===== config.mk =====
export PLATFORM = ihp-sg13g2
export DESIGN_NAME = pipeline_ctrl
export DESIGN_NICKNAME = d
export VERILOG_FILES = /design/src/rtl/pipeline_ctrl.sv
export SDC_FILE = /design/constraint.sdc
export NUM_CORES = 1
export LEC_CHECK = 0
export BUFFER_PORTS_ARGS = -buffer_cell sg13g2_buf_4
export CAP_MARGIN = 10
export CELL_PAD_IN_SITES_DETAIL_PLACEMENT = 1
export CELL_PAD_IN_SITES_GLOBAL_PLACEMENT = 1
export CORE_MARGIN = 25
export CORE_UTILIZATION = 39
export CTS_BUF_LIST = sg13g2_buf_4 sg13g2_buf_8 sg13g2_buf_16
export CTS_CLUSTER_DIAMETER = 30
export DETAILED_ROUTE_END_ITERATION = 16
export GPL_TIMING_DRIVEN = 0
export PLACE_DENSITY = 0.88
export SLEW_MARGIN = 20
export SYNTH_ARGS = -nofsm -noshare
export SYNTH_HDL_FRONTEND = slang
export SYNTH_SLANG_ARGS = --single-unit

===== constraint.sdc =====
create_clock -name i_pctl_clk -period 1.5 [get_ports i_pctl_clk]
set_input_delay 0 -clock i_pctl_clk [delete_from_list [all_inputs] [get_ports i_pctl_clk]]
set_output_delay 0 -clock i_pctl_clk [all_outputs]
set_load 0.005 [all_outputs]

===== src/rtl/pipeline_ctrl.sv =====
// Hazard/stall sequencer for the 5-stage pipeline: load-use, branch flush,
// mul/div occupancy and data-memory wait states, plus a saturating stall counter.
module pipeline_ctrl #(
  parameter int unsigned MD_CYCLES = 4,
  parameter int unsigned CNT_W     = 16
) (
  input  logic             i_pctl_clk,
  input  logic             i_pctl_rst_n,
  input  logic             i_pctl_id_valid,
  input  logic [4:0]       i_pctl_id_rs,
  input  logic [4:0]       i_pctl_id_rt,
  input  logic             i_pctl_ex_memread,
  input  logic [4:0]       i_pctl_ex_rt,
  input  logic             i_pctl_ex_branch_taken,
  input  logic             i_pctl_ex_muldiv_start,
  input  logic             i_pctl_mem_req,
  input  logic             i_pctl_mem_ready,
  input  logic             i_pctl_cnt_clr,
  output logic             o_pctl_pc_en,
  output logic             o_pctl_ifid_en,
  output logic             o_pctl_ifid_flush,
  output logic             o_pctl_idex_en,
  output logic             o_pctl_idex_bubble,
  output logic             o_pctl_exmem_en,
  output logic             o_pctl_exmem_bubble,
  output logic             o_pctl_memwb_bubble,
  output logic             o_pctl_muldiv_done,
  output logic [1:0]       o_pctl_state,
  output logic [CNT_W-1:0] o_pctl_stall_cnt
);

  localparam int unsigned MdW = (MD_CYCLES > 2) ? $clog2(MD_CYCLES) : 1;
  localparam logic [MdW-1:0] MdLoad = MdW'(MD_CYCLES - 1);

  typedef enum logic [1:0] {
    StRun     = 2'b00,
    StMulDiv  = 2'b01,
    StMemWait = 2'b10,
    StIllegal = 2'b11
  } state_e;

  state_e           state_q;
  logic [MdW-1:0]   md_cnt_q;
  logic [CNT_W-1:0] stall_cnt_q;

  logic mem_stall;
  logic md_busy;
  logic md_done;
  logic load_use;

  assign mem_stall = i_pctl_mem_req & ~i_pctl_mem_ready;
  assign md_busy   = ((state_q == StRun) & i_pctl_ex_muldiv_start) |
                     ((state_q == StMulDiv) & (md_cnt_q != '0));
  assign md_done   = (state_q == StMulDiv) & (md_cnt_q == '0);
  assign load_use  = i_pctl_ex_memread & (i_pctl_ex_rt != 5'd0) & i_pctl_id_valid &
                     ((i_pctl_ex_rt == i_pctl_id_rs) | (i_pctl_ex_rt == i_pctl_id_rt));

  // Priority-ordered hazard resolution; the first matching case owns the outputs.
  always_comb begin
    o_pctl_pc_en        = 1'b1;
    o_pctl_ifid_en      = 1'b1;
    o_pctl_ifid_flush   = 1'b0;
    o_pctl_idex_en      = 1'b1;
    o_pctl_idex_bubble  = 1'b0;
    o_pctl_exmem_en     = 1'b1;
    o_pctl_exmem_bubble = 1'b0;
    o_pctl_memwb_bubble = 1'b0;
    o_pctl_muldiv_done  = 1'b0;
    if (!i_pctl_rst_n) begin
      o_pctl_pc_en        = 1'b0;
      o_pctl_ifid_en      = 1'b0;
      o_pctl_idex_en      = 1'b0;
      o_pctl_exmem_en     = 1'b0;
      o_pctl_ifid_flush   = 1'b1;
      o_pctl_idex_bubble  = 1'b1;
      o_pctl_exmem_bubble = 1'b1;
      o_pctl_memwb_bubble = 1'b1;
    end else if (mem_stall) begin
      o_pctl_pc_en        = 1'b0;
      o_pctl_ifid_en      = 1'b0;
      o_pctl_idex_en      = 1'b0;
      o_pctl_exmem_en     = 1'b0;
      o_pctl_memwb_bubble = 1'b1;
    end else if (md_busy) begin
      o_pctl_pc_en        = 1'b0;
      o_pctl_ifid_en      = 1'b0;
      o_pctl_idex_en      = 1'b0;
      o_pctl_exmem_bubble = 1'b1;
    end else if (md_done) begin
      o_pctl_muldiv_done  = 1'b1;
    end else if (i_pctl_ex_branch_taken) begin
      // PC loads the branch target; a concurrent load-use hit is moot.
      o_pctl_ifid_flush   = 1'b1;
      o_pctl_idex_bubble  = 1'b1;
    end else if (load_use) begin
      o_pctl_pc_en        = 1'b0;
      o_pctl_ifid_en      = 1'b0;
      o_pctl_idex_bubble  = 1'b1;
    end
  end

  always_ff @(posedge i_pctl_clk or negedge i_pctl_rst_n) begin
    if (!i_pctl_rst_n) begin
      state_q  <= StRun;
      md_cnt_q <= '0;
    end else begin
      unique case (state_q)
        StRun: begin
          if (mem_stall) begin
            state_q <= StMemWait;
          end else if (i_pctl_ex_muldiv_start) begin
            state_q  <= StMulDiv;
            md_cnt_q <= MdLoad;
          end
        end
        StMulDiv: begin
          // The unit keeps computing under a memory stall; only the release waits.
          if (md_cnt_q != '0) begin
            md_cnt_q <= md_cnt_q - 1'b1;
          end else if (!mem_stall) begin
            state_q <= StRun;
          end
        end
        StMemWait: begin
          if (i_pctl_mem_ready || !i_pctl_mem_req) begin
            state_q <= StRun;
          end
        end
        default: begin
          state_q  <= StRun;
          md_cnt_q <= '0;
        end
      endcase
    end
  end

  always_ff @(posedge i_pctl_clk or negedge i_pctl_rst_n) begin
    if (!i_pctl_rst_n) begin
      stall_cnt_q <= '0;
    end else if (i_pctl_cnt_clr) begin
      stall_cnt_q <= '0;
    end else if (!o_pctl_pc_en && (stall_cnt_q != {CNT_W{1'b1}})) begin
      stall_cnt_q <= stall_cnt_q + 1'b1;
    end
  end

  assign o_pctl_state     = state_q;
  assign o_pctl_stall_cnt = stall_cnt_q;

endmodule


### Word-level counts from Yosys, hierarchy flattened

Cells that the tools add are included.

* register bits after elaboration: 20
* word-level logic and storage cells: 82
* bits of input ports: 24

* mux-type cells: 43
* $add $sub $neg: 2
* reduce and logical (&&, ||, !) cells: 11
* bitwise gates (word level): 11
* eq/ne operators: 12

Operators with widths (count)
* 2-to-1 mux 16 bit: 2
* 2-to-1 mux 1 bit: 31
* adder 16 x 1 -> 16 bit, second input constant: 1
* 2-to-1 mux 2 bit: 8
* inequality test 16 bit, second input constant: 1
* one-hot mux 2 bit (3 select lines): 2
* == test 5 bit: 2
* inequality test 2 bit, second input constant: 5
* AND reduction 4 bit: 2
* AND 1 bit: 7
* nonzero test 5 bit: 1
* logical NOT 2 bit: 2
* nonzero test 2 bit: 2
* inequality test 3 bit, second input constant: 1
* == test 2 x 1 -> 1 bit, second input constant: 1
* == test 2 bit, second input constant: 1
* logical NOT 1 bit: 2
* inequality test 2 x 1 -> 1 bit, second input constant: 1
* NOT 1 bit: 2
* bitwise OR 1 bit: 2
* subtractor 2 x 1 -> 2 bit, second input constant: 1
* logical AND 1 bit: 1
* logical OR 1 bit: 1

### Logic depth before layout (Yosys ltp)

Gate-level depths: netlist of the first run.

* depth after elaboration: 14
* mapped depth: 9
* mapped depth without buffers: 6

### Worst setup path before layout of the first run

OpenSTA, ideal clock, no wires.

* kind: register to register
* from: register stall_cnt_q[2], in the netlist o_pctl_stall_cnt[2]
* to: register stall_cnt_q[12], in the netlist o_pctl_stall_cnt[12]
* slack: 125 ps
* path buffers: 1
* clock period less this slack: 1375 ps
* stages on the path, launching flop included: 8
* setup time: 122 ps
* arrival: 1253 ps
* data required time: 1378 ps
* cells stage by stage: dfrbpq_1 > nand4_1 > nor4_2 > and3_1 > nand4_1 > buf_4 > nand4_1 > mux2_1

* longest elaborated chain between the ends: 3
* elaborated cells on any way between the ends: 6
* classes of those cells: add/sub (1); eq/ne (1); mux (2); reduce/logical (2)

RTL lines
* start: declaration: RTL line 44 `logic [CNT_W-1:0] stall_cnt_q;`
* start signal: assignment: RTL line 143 `stall_cnt_q <= stall_cnt_q + 1'b1;`
* adder 16 x 1 -> 16 bit / inequality test 16 bit (equally long branches): RTL line 143, 142
* 2-to-1 mux 16 bit / logical AND 1 bit (equally long branches): RTL line 142 `end else if (!o_pctl_pc_en && (stall_cnt_q != {CNT_W{1'b1}})) begin`
* 2-to-1 mux 16 bit / nonzero test 2 bit (equally long branches)

Parallel ways exist; a longest one is shown, timed or not. The select of a mux whose other input is x is not followed.
A chain may end at the register's enable or synchronous reset.

### Worst setup path after layout of the first run

* from: register stall_cnt_q[2], in the netlist o_pctl_stall_cnt[2]
* to: register stall_cnt_q[4], in the netlist o_pctl_stall_cnt[4]

The elaborated chain is that of the path after synthesis.

==> metrics, run 1 <==
status=finished, violations left; failing checks=negative setup slack; clock share of power=0.152; First-pass DRT Iterations=4; Via density=just over 6; Max Clk Rate=~0.66 GHz; xor/xnor share of the synthesized area=0.0590; Hold Path Origin=i_pctl_ex_muldiv_start; Final nets=282; prevailing post-synth register cell=dfrbpq_1; top cell type's share of synthesized area=0.398; Crit Reg-Reg Startpoint=o_pctl_stall_cnt[2]; Final min period=around 1.5 ns; HP Class=in2reg; max-cap viol count=0; main combinational cell family by area after synthesis=simple AND/OR/NAND/NOR gates; P_int=between 1 and 1.5 mW; CTS tree=done; PortBufs=roughly 50; Compound-Gate Fraction of Synth Area=0.0833; CP Max Fanout=4; gr ovfl total=0; yosys warns=1; Flop pwr share=0.514; CTS hold repair buffers=0; startpoint types=register; CTS Buffer Depth=2; Detailed Place HPWL=between 5000 and 6000 um; PnR worst setup slack=-0.0140 ns; clock-pin slew on the worst setup and hold paths=roughly 0.050 ns; vias in the first global route=1479; Logic pwr share=0.334; final hold viol count=0; Tapcells=0; mux contribution to synthesized area=0.0811; share of layout cells above drive strength 1=0.301; Residual DRC=0; period utilisation layout=1.01; Mapped Cells=roughly 170; die width=approximately 130 um; CP startpoint=o_pctl_stall_cnt[2]; Clk Latency, worst-skew pair=~0.19 ns; Mapped Area=approximately 2500 sq um; Worst Skew=roughly 0.0054 ns; CP endpoint kind=register; final setup fails=1; Fin Hold WS=0.0107 ns; Yosys cell types=26; mean post-synth cell area=roughly 15 sq um; worst-margin pin slew=between 0.2 and 0.3 ns; area share of and/or/nand/nor cells after synthesis=0.330; Slew Limit Headroom=0.899; critical path arrival=about 1.6 ns; Req. time, crit path=1.58 ns; VDD IR-drop max=0.00425 V; largest net degree at the start of global routing=9; Pwr Density=around 450 nW/um^2; Area Overhead vs Synth=47.3%; H-tree depth=2; I/O Pins=slightly above 50; Synth Net Count=190; wire per inst=about 31 um; #FFs+latches synth=20; Root Driver=buf_4; most common cell after layout, fill and taps aside=buf_4; switching share of power=0.250; first-pass GRT wire length=11000 um; core area=5950 sq um; total power=approximately 1.6 mW; Num Clock Sinks=20; most frequent cells in the layout=56 x buf_4, 36 x buf_1, 24 x nor2_1; Net Sw Power=between 0.4 and 0.5 mW; synth top area cells=dfrbpq_1 40%, mux2_1 8.1%, nor2_1 7.4%, xor2_1 5.9%, nor2b_1 4.1%; total CTS buffers=5; Die Ht=~130 um; Slew Limit Fails=0; ant diodes=0; cell taking the most area after synthesis=dfrbpq_1; max-fanout violation count=0; drt total wl=7980 um; FP Rows=20; Seq/Total Area, Yosys=0.398; Initial DRC Count=a little over 70; vias=approximately 1.6k; initial antenna violation count=0; full die area=about 17000 sq um; leakage power=approximately 140 nW; initial core utilization=0.413; Total GRT Usage=0.0611; Final ANT Viol Nets=0; CP Class=reg2reg; Final GP Congestion=between 0.5 and 0.6
flip-flops by register name, summed over array words and instances (netlist names):
signal and count:
o_pctl_stall_cnt 16, o_pctl_state 2, md_cnt_q 2
cell families (layout without fill, tap and decap cells):
family | count (synthesis) | count (layout)
flops | 20 | 20
buf+inv | 17 | 107
compound gates | 20 | 20
mux | 11 | 11
xor+xnor | 10 | 10
simple gates | 88 | 88
path summary, 6_finish.rpt:
path | end | cells past startpoint | slack [ns]
worst min register to register | md_cnt_q[1] | 2 | 0.35
worst max-delay path | o_pctl_stall_cnt[4] | 10 | -0.01
worst min-delay path | o_pctl_state[0] | 3 | 0.01
max in group asynchronous | o_pctl_stall_cnt[7] | 3 | 1.02
min in group asynchronous | o_pctl_stall_cnt[4] | 2 | 0.15
worst max register to register | o_pctl_stall_cnt[4] | 10 | -0.01
critical path, cell delays in order (launching register included):
cell and delay, ns:
dfrbpq_2 0.21, nand4_1 0.12, buf_2 0.12, nor4_2 0.15
and3_1 0.17, nand4_1 0.15, buf_4 0.13, buf_1 0.08
buf_1 0.07, nand3b_1 0.05, mux2_1 0.16
synth_stat cells, drive strengths merged (5+ instances only):
library cell and n:
dfrbpq 20, mux2 11, and2 5, inv 9, a21oi 8, o21ai 7
nor2 25, nand3 8, nor3 5, nor2b 11, buf 8, xor2 10
nand4 9, nand2 10, nand2b 5
what timing repair did:
action,4_1_cts,5_1_grt
pin swaps,5,11
resized for setup,8,17
setup buffers,6,20
endpoints found under the setup margin,17,16
area by class of cell:
class                           count  area (sq um)
Buffer                              8          88.9
Inverter                            9          49.0
Fill cell                         412          2330
Clock buffer                        5          72.6
Multi-Input combinational cell    129          1380
Timing Repair Buffer               85          1040
Sequential cell                    20           994
power groups by stage:
stage	logic [mW]	clock network, mW	registers, mW
after global routing	0.600	0.268	0.848
after floorplan	0.203	0	0.841
after CTS	0.450	0.252	0.845
final	0.547	0.250	0.843
after detailed placement	0.417	0	0.852
after global placement	0.377	0	0.848
per-stage QoR:
stage,area (sq um),setup TNS (ns),setup WS (ns),cells,util
5_1_grt,3630,-0.800,-0.110,256,0.609
6_report,3630,-0.0140,-0.0140,256,0.609
2_1_floorplan,2460,0,0.125,166,-
4_1_cts,3390,-0.00968,-0.00968,236,0.570
3_5_place_dp,3240,-2.22,-0.301,225,0.545
3_3_place_gp,3170,-0.747,-0.106,215,0.533
routing by layer:
| metal | vias up | share of wire | global-route usage | wire length, um |
|---|---|---|---|---|
| Metal5 | - | 0 | 0 | 0 |
| Metal2 | 735 | 0.56 | 0.165 | 4500 |
| Metal1 | 770 | - | - | - |
| Metal3 | 46 | 0.40 | 0.0886 | 3210 |
| Metal4 | 0 | 0.034 | 0 | 272 |
Note: power is estimated with default switching activity, not from simulation.
==> run 2, diff against run 1 <==
CAP_MARGIN = 20   (was 10)
RECOVER_POWER = 25   (was unset)
REMOVE_ABC_BUFFERS = 1   (was unset)
==> run 2 against run 1 <==
Against the previous run:
- the flow now finishes without violations
- critical path type unchanged
- die area did not move
- critical path depth is 2 lower
- combinational power shrank 26%
==> metrics, run 2 (synthesis results as in run 1) <==
leakage power=154 nW (was 144 nW); CP Max Fanout=8 (was 4); clock-pin slew on the worst setup and hold paths=0.04 ns (was 0.05 ns); CP startpoint=o_pctl_stall_cnt[8] (was o_pctl_stall_cnt[2]); Crit Reg-Reg Startpoint=o_pctl_stall_cnt[8] (was o_pctl_stall_cnt[2]); most frequent cells in the layout=56 x buf_4, 24 x nor2_1, 17 x buf_1 (was 56 x buf_4, 36 x buf_1, 24 x nor2_1); gr ovfl total=0 (unchanged); CP delay by family, top=simple AND/OR/NAND/NOR gates (unchanged); Cell Area, Placed=3210 sq um (was 3240 sq um); Final GP Congestion=0.558 (was 0.582); Max Clk Rate=0.696 GHz (was 0.660 GHz); H-tree depth=2 (unchanged); Via density=5.90 (was 6.06); First-pass DRT Iterations=4 (unchanged); Metal4 WL=266 um (was 272 um); CTS Buffer Depth=2 (unchanged); full die area=16800 sq um (unchanged); CTS tree=done (unchanged); max-fanout violation count=0 (unchanged); CP endpoint kind=register (unchanged); Metal3 wire length=2850 um (was 3210 um); Final min period=1.44 ns (was 1.51 ns); Detailed Place HPWL=5540 um (was 5620 um); pre-CTS WS=-0.276 ns (was -0.301 ns); Clk Latency, worst-skew pair=0.19 ns (about the same); Die Ht=129 um (unchanged); HP Class=in2reg (unchanged); design area=3390 sq um (was 3630 sq um); Final nets=263 (was 282); critical path cell sequence=nand4_1 -> nor4_2 -> and3_1 -> nand4_1 -> buf_2 -> buf_4 -> nand4_1 -> mux2_1 (was nand4_1 -> buf_2 -> nor4_2 -> and3_1 -> nand4_1 -> buf_4 -> buf_1 -> buf_1 -> nand3b_1 -> mux2_1); Final Instance Count excl. Fillers=237 (was 256); Buf+Inv Stages, Crit Path=2 (was 4); total CTS buffers=5 (unchanged); Total GRT Usage=0.0554 (was 0.0611); startpoint types=register (unchanged); status=completed (was finished, violations left); Initial DRC Count=102 (was 72); CTS hold repair buffers=0 (unchanged); Slew Limit Fails=0 (unchanged); worst-margin pin slew=0.252 ns (was 0.254 ns); max-cap viol count=0 (unchanged); ant diodes=0 (unchanged); die width=129 um (unchanged); PnR worst setup slack=0.0630 ns (was -0.0140 ns); period utilisation layout=0.958 (was 1.01); critical path arrival=1.51 ns (was 1.59 ns); first-pass GRT wire length=10000 um (was 11000 um); final setup fails=0 (was 1); I/O Pins=51 (unchanged); VDD IR-drop max=0.00177 V (was 0.00425 V); Final ANT Viol Nets=0 (unchanged); Slew Limit Headroom=0.899 (about the same); CP Class=reg2reg (unchanged); FP Rows=20 (unchanged); drt total wl=6810 um (was 7980 um); final hold viol count=0 (unchanged); WL Metal2=3690 um (was 4500 um); Root Driver=buf_4 (unchanged); Area Overhead vs Synth=38.0% (was 47.3%); vias=1399 (was 1551); R2R Setup Slk=0.06 ns (was -0.01 ns); Residual DRC=0 (unchanged); Placed Cells=221 (was 225); FILL cells=429 (was 412); initial core utilization=0.413 (unchanged); Req. time, crit path=1.57 ns (was 1.58 ns); slowest CP cell=dfrbpq_2 (unchanged); Num Clock Sinks=20 (unchanged); wire per inst=28.7 um (was 31.2 um); most common cell after layout, fill and taps aside=buf_4 (unchanged); share of layout cells above drive strength 1=0.300 (was 0.301); max reg flops=16 (unchanged); Hold Path Origin=i_pctl_ex_muldiv_start (unchanged); most used cell, CP=nand4_1; core area=5950 sq um (unchanged); largest net degree at the start of global routing=9 (unchanged); Critical Path Max Stage Delay=0.21 ns (about the same); PortBufs=50 (was 49); Worst Skew=0.00524 ns (was 0.00540 ns); vias in the first global route=1414 (was 1479); initial antenna violation count=0 (unchanged); Pwr Density=439 nW/um^2 (was 452 nW/um^2); Tapcells=0 (unchanged)
==> run 2: path summary, 6_finish.rpt <==
check                                       end  cells past startpoint
max                        o_pctl_stall_cnt[13]                      8
min                             o_pctl_state[0]                      3
max reg2reg                o_pctl_stall_cnt[13]                      8
min reg2reg                         md_cnt_q[1]                      1
max in group asynchronous   o_pctl_stall_cnt[1]                      3
min in group asynchronous   o_pctl_stall_cnt[9]                      2
==> run 2: timing repair <==
action                     in CTS  in global routing
setup buffers                   7                  4
setup endpoints to repair      16                 14
gates resized for setup         4                  8
pin swaps                       5                  5
==> run 2: metrics by stage <==
step                      setup TNS, ns  power (mW)  hold slack [ns]  utilization
after global placement            -4.55        1.20            0.204        0.524
after CTS                             0        1.49           0.0152        0.562
after floorplan                  -0.334        1.02           0.0282            -
after detailed placement          -2.89        1.25            0.213        0.540
after global routing           -0.00187        1.57           0.0104        0.570
final                                 0        1.49           0.0221        0.570
==> run 2: layout make-up <==
class | instances | area [sq um] | share of cell area
clock buffers | 5 | 72.6 | 0.0214
inverters | 9 | 49.0 | 0.0144
multi-input cells | 129 | 1370 | 0.402
flip-flops and latches | 20 | 989 | 0.291
repair buffers | 74 | 918 | 0.270
==> run 2: metal layers <==
| layer | GRT usage | part of all wire | vias up |
|---|---|---|---|
| Metal1 | - | - | 731 |
| Metal2 | 0.147 | 0.54 | 624 |
| Metal3 | 0.0809 | 0.42 | 44 |
| Metal4 | 0.00227 | 0.039 | 0 |
| Metal5 | 0 | 0 | - |
==> run 2: worst min-delay path: cells and delay by family <==
family                 cells  cell delay [ns]
buffers and inverters      1             0.06
AND/OR/NAND/NOR            1             0.04
AO/OA/AOI/OAI              1             0.07
==> run 2: report_power, final <==
group / switching, mW / internal (mW) / total [mW]
registers: 0.0408 / 0.806 / 0.847
logic: 0.190 / 0.214 / 0.404
clock network: 0.116 / 0.122 / 0.239
